===== config.mk =====
export PLATFORM = ihp-sg13g2
export DESIGN_NAME = ramfile_ctl
export DESIGN_NICKNAME = d
export VERILOG_FILES = /design/src/rtl/ks10_ramfile_pkg.sv /design/src/rtl/ramfile_ctl_con.sv /design/src/rtl/ramfile_ctl.sv
export SDC_FILE = /design/constraint.sdc
export NUM_CORES = 1
export LEC_CHECK = 0
export ABC_CLOCK_PERIOD_IN_PS = 2600
export BUFFER_PORTS_ARGS = -buffer_cell sg13g2_buf_2
export CORE_AREA = 18 18 148 151
export DETAILED_ROUTE_END_ITERATION = 16
export DIE_AREA = 0 0 166 169
export HOLD_SLACK_MARGIN = 0.06
export PLACE_DENSITY = 0.79
export SYNTH_ARGS = -nofsm -noshare
export SYNTH_HDL_FRONTEND = slang
export SYNTH_SLANG_ARGS = --single-unit

===== constraint.sdc =====
create_clock -name clk -period 2.6 [get_ports clk]
set_clock_uncertainty 0.05 [all_clocks]
set_input_delay 0.39 -clock clk [delete_from_list [all_inputs] [get_ports clk]]
set_output_delay 0.39 -clock clk [all_outputs]
set_load 0.03 [all_outputs]

===== src/rtl/ks10_ramfile_pkg.sv =====
`default_nettype none
// ============================================================================
// Module      : ks10_ramfile_pkg
// Description : Shared constants and state encodings for the RAMFILE
//               controller and its console handshake sub-module.
// Revision    : 1.0 - initial release
// ============================================================================
package ks10_ramfile_pkg;

    localparam int RAMFILE_ADDR_WIDTH = 10;
    localparam int RAMFILE_DATA_WIDTH = 36;
    localparam int RAMFILE_SP_ADDR    = 15;
    localparam logic [RAMFILE_DATA_WIDTH-1:0] RAMFILE_SP_INIT = 36'o777577_030303;

    // Power-up sequencer: INIT clears the RAM, RUN hands it to the requesters.
    typedef enum logic [0:0] {
        INIT = 1'b0,
        RUN  = 1'b1
    } init_state_t;

    // Console handshake: one RAM access per req/ack cycle.
    typedef enum logic [1:0] {
        IDLE = 2'd0,
        PEND = 2'd1,
        DATA = 2'd2,
        DONE = 2'd3
    } con_state_t;

endpackage : ks10_ramfile_pkg
`default_nettype wire


===== src/rtl/ramfile_ctl_con.sv =====
`default_nettype none
// ============================================================================
// Module      : ramfile_ctl_con
// Description : Console req/ack FSM. Latches the request, waits for a cycle
//               the CPU leaves idle, captures the read data and acks until
//               the request drops.
// Revision    : 1.0 - initial release
// ============================================================================
module ramfile_ctl_con
    import ks10_ramfile_pkg::*;
#(
    parameter int ADDR_WIDTH = RAMFILE_ADDR_WIDTH,
    parameter int DATA_WIDTH = RAMFILE_DATA_WIDTH
) (
    input  logic                  clk,
    input  logic                  rst,
    input  logic                  run,
    input  logic                  cpu_clken,
    input  logic                  con_req,
    input  logic                  con_wr,
    input  logic [ADDR_WIDTH-1:0] con_addr,
    input  logic [DATA_WIDTH-1:0] con_din,
    input  logic [DATA_WIDTH-1:0] ram_dout,
    output logic                  con_ack,
    output logic [DATA_WIDTH-1:0] con_dout,
    output logic                  issue,
    output logic                  lat_wr,
    output logic [ADDR_WIDTH-1:0] lat_addr,
    output logic [DATA_WIDTH-1:0] lat_din
);

    con_state_t            r_state;
    con_state_t            w_next;
    logic                  w_accept;
    logic                  r_wr;
    logic [ADDR_WIDTH-1:0] r_addr;
    logic [DATA_WIDTH-1:0] r_din;
    logic [DATA_WIDTH-1:0] r_dout;

    // Requests are only taken once the RAM has been initialised.
    assign w_accept = (r_state == IDLE) && con_req && run;

    // Console FSM state register.
    always_ff @(posedge clk or posedge rst) begin
        if (rst) begin
            r_state <= IDLE;
        end else begin
            r_state <= w_next;
        end
    end

    // Next-state logic; DONE holds until con_req drops so a held request
    // cannot trigger a second access.
    always_comb begin
        w_next = r_state;
        case (r_state)
            IDLE:    if (w_accept)   w_next = PEND;
            PEND:    if (!cpu_clken) w_next = DATA;
            DATA:                    w_next = DONE;
            DONE:    if (!con_req)   w_next = IDLE;
            default:                 w_next = IDLE;
        endcase
    end

    // Request latches, captured on acceptance.
    always_ff @(posedge clk or posedge rst) begin
        if (rst) begin
            r_wr   <= 1'b0;
            r_addr <= '0;
            r_din  <= '0;
        end else if (w_accept) begin
            r_wr   <= con_wr;
            r_addr <= con_addr;
            r_din  <= con_din;
        end
    end

    // Read data is valid in DATA; capturing at its end keeps a CPU access in
    // the same cycle from disturbing the result.
    always_ff @(posedge clk or posedge rst) begin
        if (rst) begin
            r_dout <= '0;
        end else if (r_state == DATA) begin
            r_dout <= ram_dout;
        end
    end

    assign con_ack  = (r_state == DONE);
    assign con_dout = r_dout;
    assign issue    = (r_state == PEND) && !cpu_clken;
    assign lat_wr   = r_wr;
    assign lat_addr = r_addr;
    assign lat_din  = r_din;

endmodule : ramfile_ctl_con
`default_nettype wire


===== src/rtl/ramfile_ctl.sv =====
`default_nettype none
// ============================================================================
// Module      : ramfile_ctl
// Description : RAMFILE sequencer and arbiter. Clears the RAM after reset
//               (stack pointer word preset), then gives the CPU absolute
//               priority and the console the idle cycles.
// Revision    : 1.0 - initial release
// ============================================================================
module ramfile_ctl
    import ks10_ramfile_pkg::*;
#(
    parameter int                    ADDR_WIDTH = RAMFILE_ADDR_WIDTH,
    parameter int                    DATA_WIDTH = RAMFILE_DATA_WIDTH,
    parameter int                    SP_ADDR    = RAMFILE_SP_ADDR,
    parameter logic [DATA_WIDTH-1:0] SP_INIT    = RAMFILE_SP_INIT
) (
    input  logic                  clk,
    input  logic                  rst,
    output logic                  busy,
    input  logic                  cpu_clken,
    input  logic                  cpu_wr,
    input  logic [ADDR_WIDTH-1:0] cpu_addr,
    input  logic [DATA_WIDTH-1:0] cpu_din,
    input  logic                  con_req,
    input  logic                  con_wr,
    input  logic [ADDR_WIDTH-1:0] con_addr,
    input  logic [DATA_WIDTH-1:0] con_din,
    output logic                  con_ack,
    output logic [DATA_WIDTH-1:0] con_dout,
    output logic                  ram_clken,
    output logic                  ram_wr,
    output logic [ADDR_WIDTH-1:0] ram_addr,
    output logic [DATA_WIDTH-1:0] ram_din,
    input  logic [DATA_WIDTH-1:0] ram_dout
);

    localparam logic [ADDR_WIDTH-1:0] c_last    = '1;
    localparam logic [ADDR_WIDTH-1:0] c_sp_addr = ADDR_WIDTH'(SP_ADDR);

    init_state_t           r_init_state;
    init_state_t           w_init_next;
    logic [ADDR_WIDTH-1:0] r_cnt;
    logic                  w_run;
    logic                  w_issue;
    logic                  w_lat_wr;
    logic [ADDR_WIDTH-1:0] w_lat_addr;
    logic [DATA_WIDTH-1:0] w_lat_din;

    assign w_run = (r_init_state == RUN);
    assign busy  = (r_init_state == INIT);

    // Init FSM state register.
    always_ff @(posedge clk or posedge rst) begin
        if (rst) begin
            r_init_state <= INIT;
        end else begin
            r_init_state <= w_init_next;
        end
    end

    // Leave INIT right after the write to the last word.
    always_comb begin
        w_init_next = r_init_state;
        if ((r_init_state == INIT) && (r_cnt == c_last)) begin
            w_init_next = RUN;
        end
    end

    // Init address counter; stops at the last word instead of wrapping.
    always_ff @(posedge clk or posedge rst) begin
        if (rst) begin
            r_cnt <= '0;
        end else if ((r_init_state == INIT) && (r_cnt != c_last)) begin
            r_cnt <= r_cnt + 1'b1;
        end
    end

    ramfile_ctl_con #(
        .ADDR_WIDTH (ADDR_WIDTH),
        .DATA_WIDTH (DATA_WIDTH)
    ) u_con (
        .clk       (clk),
        .rst       (rst),
        .run       (w_run),
        .cpu_clken (cpu_clken),
        .con_req   (con_req),
        .con_wr    (con_wr),
        .con_addr  (con_addr),
        .con_din   (con_din),
        .ram_dout  (ram_dout),
        .con_ack   (con_ack),
        .con_dout  (con_dout),
        .issue     (w_issue),
        .lat_wr    (w_lat_wr),
        .lat_addr  (w_lat_addr),
        .lat_din   (w_lat_din)
    );

    // RAM port mux: init writes, then CPU first, console on idle CPU cycles.
    always_comb begin
        ram_clken = 1'b0;
        ram_wr    = 1'b0;
        ram_addr  = '0;
        ram_din   = '0;
        if (!w_run) begin
            ram_clken = 1'b1;
            ram_wr    = 1'b1;
            ram_addr  = r_cnt;
            ram_din   = (r_cnt == c_sp_addr) ? SP_INIT : '0;
        end else if (cpu_clken) begin
            ram_clken = 1'b1;
            ram_wr    = cpu_wr;
            ram_addr  = cpu_addr;
            ram_din   = cpu_din;
        end else if (w_issue) begin
            ram_clken = 1'b1;
            ram_wr    = w_lat_wr;
            ram_addr  = w_lat_addr;
            ram_din   = w_lat_din;
        end
    end

endmodule : ramfile_ctl
`default_nettype wire


# After elaboration in Yosys (flattened, before gate mapping)
# Cells that the tools add are included.
# totals
wordCells,43
ff_bits,96
input_bits,134
out_inout_bits,86
# classes
bitwise,1
n_mux,17
n_reduce_logical,8
eq_ne,9
add_sub_neg,1
# ops
op,n
$mux 36,4
$mux 10,3
$add 10x1->10 const B,1
$eq 10x10->1 const B,1
$eq 10x4->1 const B,1
$ne 10x10->1 const B,1
$pmux 2 s4,1
$mux 1,6
$mux 2,3
$logic_and 1x1->1,5
$eq 2x2->1 const B,2
$ne 2x2->1 const B,2
$reduce_and 3->1,1
$eq 2x1->1 const B,1
$logic_not 2->1,1
$ne 2x1->1 const B,1
$logic_not 1->1,1
$not 1->1,1

# Depth between registers and ports, before layout
# Gate-level depths: netlist of run 1.
# depth
ltp_word,5
depth_mapped,6
mapped_depth_nobuf,4

# Hierarchy
# Synthesis of run 1 repeated with hierarchy kept, for this count alone.
# hier_totals
cells_unflattened,368
hier_area_um2,8017.9
# by_module_without_submodules
mod,area_per_inst_um2,cells_each,seq_area_each_um2,n_inst
ramfile_ctl_con,5880.4,190,4164.0,1
ramfile_ctl,2137.5,178,538.9,1

# Worst setup path after synthesis of run 1
# Ideal clock, no wire load.
# synth_timing
path_kind,input to output
startpoint,input cpu_clken
endpoint,output ram_addr[4]
path_slack_ns,1.059
path_stages,6
arrival_ns,1.101
path_buffers,3
path_cell_list,buf_1 -> nor2_2 -> buf_2 -> buf_2 -> a22oi_1 -> a21oi_1
# synth_between
elab_chain_cells,5
# synth_lines
item,line_no,source
from (decl),ramfile_ctl.sv:20,"input logic cpu_clken,"
$logic_not 1->1,--,
$logic_and 1x1->1,ramfile_ctl_con.sv:90,assign issue = (r_state == PEND) && !cpu_clken;
$mux 10,ramfile_ctl.sv:115,end else if (w_issue) begin
$mux 10 *,ramfile_ctl.sv:110,end else if (cpu_clken) begin
$mux 10 *,ramfile_ctl.sv:105,if (!w_run) begin
to (decl),ramfile_ctl.sv:32,"output logic [ADDR_WIDTH-1:0] ram_addr,"
# Mark *: on every way between the ends. The rest lies on a longest branch, timed or not.

# Final worst setup path of run 1
# layout_timing
startpoint,register r_cnt[2]
endpoint,output ram_din[30]
# layout_between
elab_chain_cells,3
# layout_lines
item,line_no,source
from (decl),ramfile_ctl.sv:42,logic [ADDR_WIDTH-1:0] r_cnt;
from (signal assigned),ramfile_ctl.sv:74,r_cnt <= r_cnt + 1'b1;
$eq 10x4->1,ramfile_ctl.sv:109,ram_din = (r_cnt == c_sp_addr) ? SP_INIT : '0;
$mux 36,ramfile_ctl.sv:109,
$mux 36,ramfile_ctl.sv:105,
to (decl),ramfile_ctl.sv:33,"output logic [DATA_WIDTH-1:0] ram_din,"
# No other way between the ends.

==> out/results.ini, run 1 <==
[sta]
setup_slack_ps=408
fmax_ghz=0.456
drv_fanout=1
hold_viol=0
rsz0062_at_grt=false
maxSlewViolCount=0
tightest_slew_ps=387
setup_viol=0
period_needed_ps=2190
setup_tns_ps=0
post-route-period-util_pct=84.3
max_slew_margin_pct=84.6

[clocking]
cts_resized=0
cts_setup_buffers=0
clock_latency_ps=330
clockRootBuffer=buf_4
htreeDepth=4
path_clk_slew_ps=30
hold_buffers=0
cts_buffer_depth=2
tritoncts=built
cts_inserted_buffers=17
clock_sinks=96

[setup_path]
critPathKind=flop to primary output
cp_slowest_stage_delay_ps=330
crit_buf_inv=2
critPathRequiredTime_ps=2160
worst_r2r_path_depth=5
cp-start-kind=flop
crit_arrival_ps=1750
crit_cells=6
crit_fanout=8
crit_path_end=ram_din[30]
cpLargestDelayFamily=simple AND/OR/NAND/NOR gates
timing.rr.start=r_init_state
cp-startpoint=r_cnt[2]
slowest_stage=nand3_1
critPathCaptureType=primary output
path_cells=nand4_1 -> nor2_2 -> nand3_1 -> buf_1 -> o21ai_1 -> buf_2
r2r-end=u_con.lat_din[0]
reg2reg_setup_slack_ps=970

[die]
ios=220
initial_core_util_pct=48.7
core_area_sq_um=16700
die_y_um=169
rows=34
die_x_um=166
taps=0
dieArea_sq_um=28100

[layout]
fill_cells=815
drive_gt1_share_pct=38.2
fin_area_sq_um=10500
synthToLayoutAreaGrowth_pct=30.1
diodes=0
final_nets=772

[detailed_routing]
drc=0
drt-total-wl_mm=19.5
viasPerCell=6.03
drt_iter0_drc=179
firstDrtPassIters=4
wl_per_cell_um=30.6
drtAntennaViolNets=0
vias=3832

[power]
comb_power_share_pct=24.1
power_switching_uw=1020
internal-power_uw=3340
ir_worst_vdd_v=0.00620
clkPwrFrac_pct=18.6
switching_share_pct=23.3
leakagePower_uw=0.459
powerDensity_nw_per_um2=414
seqPwrFrac_pct=57.3

[global_route]
grt_max_degree=17
grt_pass1_vias=4200
overflow=0
metal2_usage_pct=21.3
busiest_layer=Metal2
grt_pass1_wl_mm=29.4
use_metal4_pct=0
grt_antenna_before_repair=0
grt_use_total_pct=9.28
gr-usage-metal3_pct=16.4

[logic_synthesis]
syn_area_sq_um=8110
ys_seq_elements=96
avgSynthCellArea_sq_um=21.6
ys_types=25
ys_warn_count=1
synth_top_cell_by_area=dfrbpq_1
synth_area_leaders=dfrbpq_1, mux2_1, a22oi_1, o21ai_1, nor2_1
synth_top_area_share_pct=58.0
yosysSeqAreaShare_pct=58.0
synth.net_count=510
syn-instance-count=376

[min_path]
hold_class=input port to flop
hold_depth=2

[placed_design]
placed_area_sq_um=10200
gp_congestion=0.613
hpwl_mm=16.0
post-place-ws_ps=659
port_buffers=219

[job]
maxCapViolations=0

[outcome]
status=complete, but fails checks
violations=fanout limit

power by group through the flow:
stage	logic [uW]	clock network [uW]	registers, uW
finish	1050	812	2500
global route	1120	876	2520
CTS	1070	823	2500
detailed placement	1050	0	2520
global placement	1040	0	2510
floorplan	412	0	2770
cells in the mapped netlist, drive strengths merged:
library cell and instances:
nand2 5, nor3 2, and2 3, nor2 34, nand3b 1, nor2b 5, a21oi 18, mux2 85
buf 30, nor4 1, nand3 10, inv 6, dfrbpq 96, nand2b 4, a21o 1, nand4 3
a22oi 47, o21ai 25
kinds of logic (layout without fill, tap and decap cells):
group           Yosys count  after routing  synth area share [%]
mux                      85             85                  19.0
flops                    96             96                  58.0
simple gates             68             68                  7.16
buf+inv                  36            296                  4.52
compound gates           91             91                  11.3
registers in the layout (all words and copies together) (netlist names):
register / count
r_init_state: 1
u_con.lat_din: 36
u_con.con_dout: 36
r_cnt: 10
u_con.r_state: 2
u_con.lat_wr: 1
u_con.lat_addr: 10
stage by stage:
stage | hold slack (ps) | util, % | total power (uW) | cells
CTS | 185 | 63.3 | 4390 | 636
detailed placement | 259 | 61.0 | 3570 | 619
global route | 160 | 63.3 | 4520 | 636
floorplan | 249 | - | 3180 | 376
finish | 196 | 63.3 | 4360 | 636
global placement | 258 | 61.0 | 3550 | 619
how the worst min path moves through the flow:
stage / from / end
final: ram_dout[3] / u_con.con_dout[3]
after global routing: con_din[16] / u_con.lat_din[16]
after CTS: ram_dout[3] / u_con.con_dout[3]
after detailed placement: u_con.con_dout[14] / u_con.con_dout[14]
after global placement: u_con.con_dout[34] / u_con.con_dout[34]
after floorplan: u_con.lat_wr / u_con.lat_wr
final cells by class:
cell class                 instances  area, sq um  share of cell area (%)
sequential                        96         4700                    44.6
clock buffer                      17          392                    3.72
multi-input combinational        244         3040                    28.8
inverter                           6         32.7                   0.310
timing repair buffer             273         2380                    22.6
metal layers:
metal | wire length (um) | up-vias | share of wire [%]
Metal5 | 0 | - | 0
Metal4 | 430 | 0 | 2.2
Metal3 | 9750 | 75 | 50
Metal2 | 9280 | 1793 | 48
Metal1 | - | 1964 | -
cell usage in the layout (no fill, tap or decap), drive strengths merged:
| cell | count |
|---|---|
| a21oi | 18 |
| and2 | 3 |
| nor3 | 2 |
| nand3b | 1 |
| nor2 | 34 |
| a22oi | 47 |
| dfrbpq | 96 |
| a21o | 1 |
| o21ai | 25 |
| inv | 6 |
| nor4 | 1 |
| mux2 | 85 |
| nand2b | 4 |
| nand3 | 10 |
| buf | 290 |
| nand4 | 3 |
| nor2b | 5 |
| nand2 | 5 |
Note: power is estimated with default switching activity, not from simulation.
==> run 2: changes to the inputs <==
- ABC_CLOCK_PERIOD_IN_PS: 2600 -> 2000
- CORE_AREA: 18 18 148 151 -> 18 18 155 158
- DIE_AREA: 0 0 166 169 -> 0 0 173 176
- PLACE_DENSITY: 0.79 -> 0.74
- clock period: 2.6 -> 2 ns (I/O delays scaled with it)
==> run 2 against run 1 <==
  * The flow still finishes with violations (fanout limit)
  * Critical path depth rose by 1
  * Wire length rose by 5.2%
  * Register-to-register slack got worse by 370 ps
  * Critical path type unchanged
  * Sequential share of layout area fell by 1.0 points
  * Sequential power rose by 30%
  * Largest power group unchanged
==> out/results.ini, run 2 (synthesized netlist as in run 1, its figures left out) <==
[placed_design]
port_buffers=219  ; unchanged
hpwl_mm=17.0  ; +6.3%
post-place-ws_ps=277  ; -382 ps
gp_congestion=0.594  ; -3.1%
placed_area_sq_um=10300  ; +1.1%
dp.cells=630  ; +1.8%

[outcome]
status=complete, but fails checks
violations=fanout limit

[setup_path]
critPathCaptureType=primary output
timing.rr.start=r_init_state
r2r-end=u_con.lat_din[17]
critPathKind=flop to primary output
reg2reg_setup_slack_ps=600  ; -370 ps
worst_r2r_path_depth=5  ; unchanged
cp-start-kind=flop
crit_path_end=ram_din[19]
crit_fanout=8  ; unchanged
cp-startpoint=u_con.r_state[1]
crit_arrival_ps=1510  ; -240 ps
critPathRequiredTime_ps=1650  ; -510 ps

[min_path]
hold_class=input port to flop
hold_path_startpoint=ram_dout[14]
hold_depth=2  ; unchanged

[sta]
post-route-period-util_pct=93.1
setup_slack_ps=139  ; -269 ps
drv_fanout=1  ; unchanged
period_needed_ps=1860
fmax_ghz=0.537
maxSlewViolCount=0  ; unchanged
tightest_slew_ps=414  ; +27.6 ps
hold_viol=0  ; unchanged
max_slew_margin_pct=83.5  ; -1.1 points
setup_viol=0  ; unchanged

[layout]
fin_area_sq_um=10800  ; +2.3%
synthToLayoutAreaGrowth_pct=33.1
drive_gt1_share_pct=39.5  ; +1.3 points
fill_cells=975  ; +20%
diodes=0  ; unchanged
final_cells=656  ; +3.1%
regArea_sq_um=4700  ; about the same
mostFrequentLayoutCells=buf_2, dfrbpq_1, mux2_1
multi_input_area_sq_um=3040  ; +0.18%
final_nets=792  ; +2.6%
mostFrequentLayoutCell=buf_2

[power]
powerDensity_nw_per_um2=531  ; +28%
comb_power_share_pct=24.8  ; +0.7 points
ir_worst_vdd_v=0.00772  ; +24%
clkPwrFrac_pct=18.3  ; -0.3 points
leakagePower_uw=0.562  ; +22%
power_switching_uw=1340  ; +32%
seqPwrFrac_pct=56.9  ; -0.4 points
internal-power_uw=4390  ; +31%
switching_share_pct=23.4  ; +0.10 points
report.power.total_uw=5730  ; +31%

[detailed_routing]
drc=0  ; unchanged
drtAntennaViolNets=0  ; unchanged
firstDrtPassIters=4  ; unchanged
drt-metal2-wl_mm=11.7  ; +26%
drt_iter0_drc=198  ; +11%
viasPerCell=6.08  ; +0.92%
drt-total-wl_mm=20.5  ; +5.2%
routed-wl-metal4_um=482  ; +12%
vias=3989  ; +4.1%
wl_per_cell_um=31.2  ; +2.0%
wl_metal3_mm=8.33  ; -15%

[die]
die_x_um=173  ; +4.2%
ios=220  ; unchanged
core_area_sq_um=18600  ; +11%
taps=0  ; unchanged
initial_core_util_pct=43.7  ; -5.0 points
rows=36  ; +5.9%
die_y_um=176  ; +4.1%
dieArea_sq_um=30400  ; +8.5%

[clocking]
clockRootBuffer=buf_4
clock_sinks=96  ; unchanged
cts_buffer_depth=2  ; unchanged
path_clk_slew_ps=40  ; about the same
htreeDepth=4  ; unchanged
clock_latency_ps=330  ; about the same
tritoncts=built
cts_inserted_buffers=17  ; unchanged

[job]
maxCapViolations=0  ; unchanged

[global_route]
grt_antenna_before_repair=0  ; unchanged
grt_use_total_pct=8.84  ; -0.44 points
grt_max_degree=17  ; unchanged
grt_pass1_wl_mm=30.1  ; +2.6%
grt_pass1_vias=4111  ; -2.1%
overflow=0  ; unchanged

[run 2: changes by cell type in the layout (fill, tap and decap cells not counted)]
cell           change
dfrbpq_2           +1
inv_1              -1
dlygate4sd3_1      +5
nand2b_2           +1
buf_2              +9
buf_4              +4
buf_1              +2
inv_2              +1
nand2b_1           -1
dfrbpq_1           -1
[run 2: metrics by stage]
stage               hold WS, ps  util [%]  setup TNS, ps
floorplan                   249         -              0
global placement            258      55.4              0
detailed placement          260      55.4              0
CTS                        81.2      57.5              0
global route               62.3      58.2         -0.241
finish                      103      58.2              0
[run 2: cell type report]
type | instances | area share (%)
multi-input combinational | 244 | 28.2
clock buffer | 17 | 3.63
timing repair buffer | 293 | 24.3
inverter | 6 | 0.319
sequential | 96 | 43.6
[run 2: power by group through the flow]
stage / Clock [uW] / Combinational, uW / Sequential (uW)
after CTS: 1080 / 1410 / 3260
after global routing: 1140 / 1500 / 3290
after global placement: 0 / 1380 / 3270
after detailed placement: 0 / 1400 / 3290
after floorplan: 0 / 536 / 3600
final: 1050 / 1420 / 3260
[run 2: metal layers]
metal	part of all wire (%)	up-vias	GRT usage, %
Metal5	0	-	0
Metal4	2.4	0	0
Metal3	41	89	12.6
Metal2	57	1887	24.2
Metal1	-	2013	-
[run 2: timing repair]
action / 4_1_cts / 5_1_grt
setup buffers: 1 / 3
setup endpoints to repair: 21 / 24
pin swaps: 1 / 1
hold buffers: 0 / 5
endpoints found under the hold margin: 0 / 5
gates resized for setup: 0 / 4
[run 2: how the worst min path moves through the flow]
stage                               to  slack (ps)
detailed placement   u_con.con_dout[6]         260
CTS                 u_con.con_dout[34]          80
global route        u_con.con_dout[32]          60
global placement    u_con.con_dout[17]         260
floorplan                 u_con.lat_wr         250
finish              u_con.con_dout[14]         100
[run 2: critical path, stage by stage (launching register included)]
cell,delay (ps)
dfrbpq_1,230
nand2b_2,150
nor2_2,150
buf_1,210
buf_1,120
a22oi_1,60
o21ai_1,100
buf_2,140
==> run 3: changes to the inputs <==
- PLACE_DENSITY: 0.74 -> 0.77
==> run 3 against run 2 <==
  * Sequential power about the same
  * Cell count down 2.1%
  * Largest power group unchanged
  * Total power hardly changed
  * Non-clock buffer count is 14 lower
  * Wire length up 0.61%
  * Critical path type unchanged
  * Flip-flop and latch count is the same
  * Die area is the same
  * Core utilization is 0.77 points lower
  * Global-route usage barely moved
  * Clock power about the same
  * The flow still finishes with violations (fanout limit)
  * Highest routed layer unchanged
==> out/results.ini, run 3 (synthesized netlist as in run 1, its figures left out) <==
[setup_path]
cp_slowest_stage_delay_ps=230  ; about the same
worst_r2r_path_depth=4  ; -1
crit_fanout=8  ; unchanged
crit_arrival_ps=1530  ; +20 ps
timing.rr.start=u_con.r_state[1]
cp-start-kind=flop
critPathKind=flop to primary output
reg2reg_setup_slack_ps=580  ; -20 ps
path_cells=nand2b_1 -> nor2_2 -> buf_1 -> buf_1 -> a22oi_1 -> a21oi_1 -> buf_2
critPathRequiredTime_ps=1650  ; about the same
timing.critical_path.mode_cell=buf_1
slowest_stage=dfrbpq_1
cpLargestDelayFamily=buffers and inverters
cp-startpoint=u_con.r_state[1]
crit_buf_inv=3  ; unchanged
r2r-end=u_con.con_dout[21]
critPathCaptureType=primary output

[sta]
rsz0062_at_grt=false
setup_slack_ps=122  ; -16.6 ps
setup_viol=0  ; unchanged
tightest_slew_ps=503  ; +89.0 ps
period_needed_ps=1880  ; +16.6 ps
drv_fanout=1  ; unchanged
hold-worst-slack_ps=100  ; -2.40 ps
setup_tns_ps=0  ; unchanged
fmax_ghz=0.533  ; -0.88%
hold_viol=0  ; unchanged
post-route-period-util_pct=93.9  ; +0.83 points
maxSlewViolCount=0  ; unchanged
max_slew_margin_pct=79.9  ; -3.5 points

[clocking]
clock_latency_ps=340  ; about the same
cts_inserted_buffers=17  ; unchanged
path_clk_slew_ps=40  ; about the same
clockRootBuffer=buf_4
tritoncts=built
clock_sinks=96  ; unchanged
cts_buffer_depth=2  ; unchanged
htreeDepth=4  ; unchanged

[global_route]
grt_max_degree=17  ; unchanged
overflow=0  ; unchanged
grt_pass1_wl_mm=30.1  ; about the same
grt_use_total_pct=8.84  ; about the same
grt_pass1_vias=4115  ; +0.097%
grt_antenna_before_repair=0  ; unchanged

[die]
taps=0  ; unchanged
die_y_um=176  ; unchanged
die_x_um=173  ; unchanged
initial_core_util_pct=43.7  ; unchanged
core_area_sq_um=18600  ; unchanged
rows=36  ; unchanged
dieArea_sq_um=30400  ; unchanged
ios=220  ; unchanged

[placed_design]
dp.cells=618  ; -1.9%
port_buffers=219  ; unchanged
gp_congestion=0.590  ; -0.67%
post-place-ws_ps=289  ; +11.7 ps
hpwl_mm=17.0  ; -0.34%

[power]
powerDensity_nw_per_um2=538  ; +1.4%
leakagePower_uw=0.563  ; about the same
ir_worst_vdd_v=0.00671  ; -13%
report.power.total_uw=5730  ; about the same

[layout]
synthToLayoutAreaGrowth_pct=31.4
diodes=0  ; unchanged
mostFrequentLayoutCells=buf_2, dfrbpq_1, mux2_1
final_cells=642  ; -2.1%
drive_gt1_share_pct=38.9  ; -0.54 points
mostFrequentLayoutCell=buf_2
final_nets=778  ; -1.8%

[detailed_routing]
viasPerCell=6.12  ; +0.67%
wl_metal3_mm=8.07  ; -3.2%
vias=3930  ; -1.5%
drt-metal2-wl_mm=11.9  ; +2.5%
firstDrtPassIters=4  ; unchanged
drtAntennaViolNets=0  ; unchanged
wl_per_cell_um=32.1  ; +2.8%
drc=0  ; unchanged
drt-total-wl_mm=20.6  ; +0.61%
drt_iter0_drc=253  ; +28%
routed-wl-metal4_um=581  ; +21%

[min_path]
hold_depth=2  ; unchanged
hold_end=u_con.con_dout[18]
hold_path_startpoint=ram_dout[18]
hold_class=input port to flop

[job]
maxCapViolations=0  ; unchanged

[outcome]
violations=fanout limit
status=complete, but fails checks

[run 3: cell count changes in the layout (fill, tap and decap cells not counted)]
cell           previous run  this run
buf_8                    16        18
buf_4                     5         4
nand2b_1                  2         3
buf_1                    54        52
dlygate4sd3_1             5         0
dfrbpq_2                  1         0
dfrbpq_1                 95        96
buf_2                   230       222
nand2b_2                  2         1
[run 3: area by class of cell]
class / count / area [sq um]
flip-flops and latches: 96 / 4700
clock buffers: 17 / 392
fillers: 1012 / 7900
inverters: 6 / 34.5
multi-input cells: 244 / 3040
repair buffers: 279 / 2480
[run 3: metal layers]
layer / global-route usage, % / part of all wire, %
Metal2: 24.4 / 58
Metal3: 12.5 / 39
Metal4: 0 / 2.8
Metal5: 0 / 0
[run 3: report_power, final]
group,switching [uW],internal (uW)
Combinational,749,665
Sequential,136,3120
Clock,459,603
Total,1340,4390
[run 3: worst max path at each step]
stage	end	slack, ps	cells after the start
2_1_floorplan	r_cnt[0]	600	1
3_3_place_gp	ram_din[12]	390	6
3_5_place_dp	ram_din[12]	290	6
4_1_cts	ram_din[12]	30	7
5_1_grt	ram_addr[5]	1	7
6_report	ram_addr[5]	120	7
[run 3: repair_timing]
item / 4_1_cts / 5_1_grt
setup buffers: 3 / 4
endpoints found under the setup margin: 20 / 20
pin swaps: 1 / 3
gates resized for setup: 0 / 1
hold buffers: 0 / 0
[run 3: metrics by stage]
stage                     instance area, sq um  util, %
after floorplan                           8110        -
after global placement                   10200     55.0
after detailed placement                 10200     55.0
after CTS                                10600     57.2
after global routing                     10600     57.4
final                                    10600     57.4
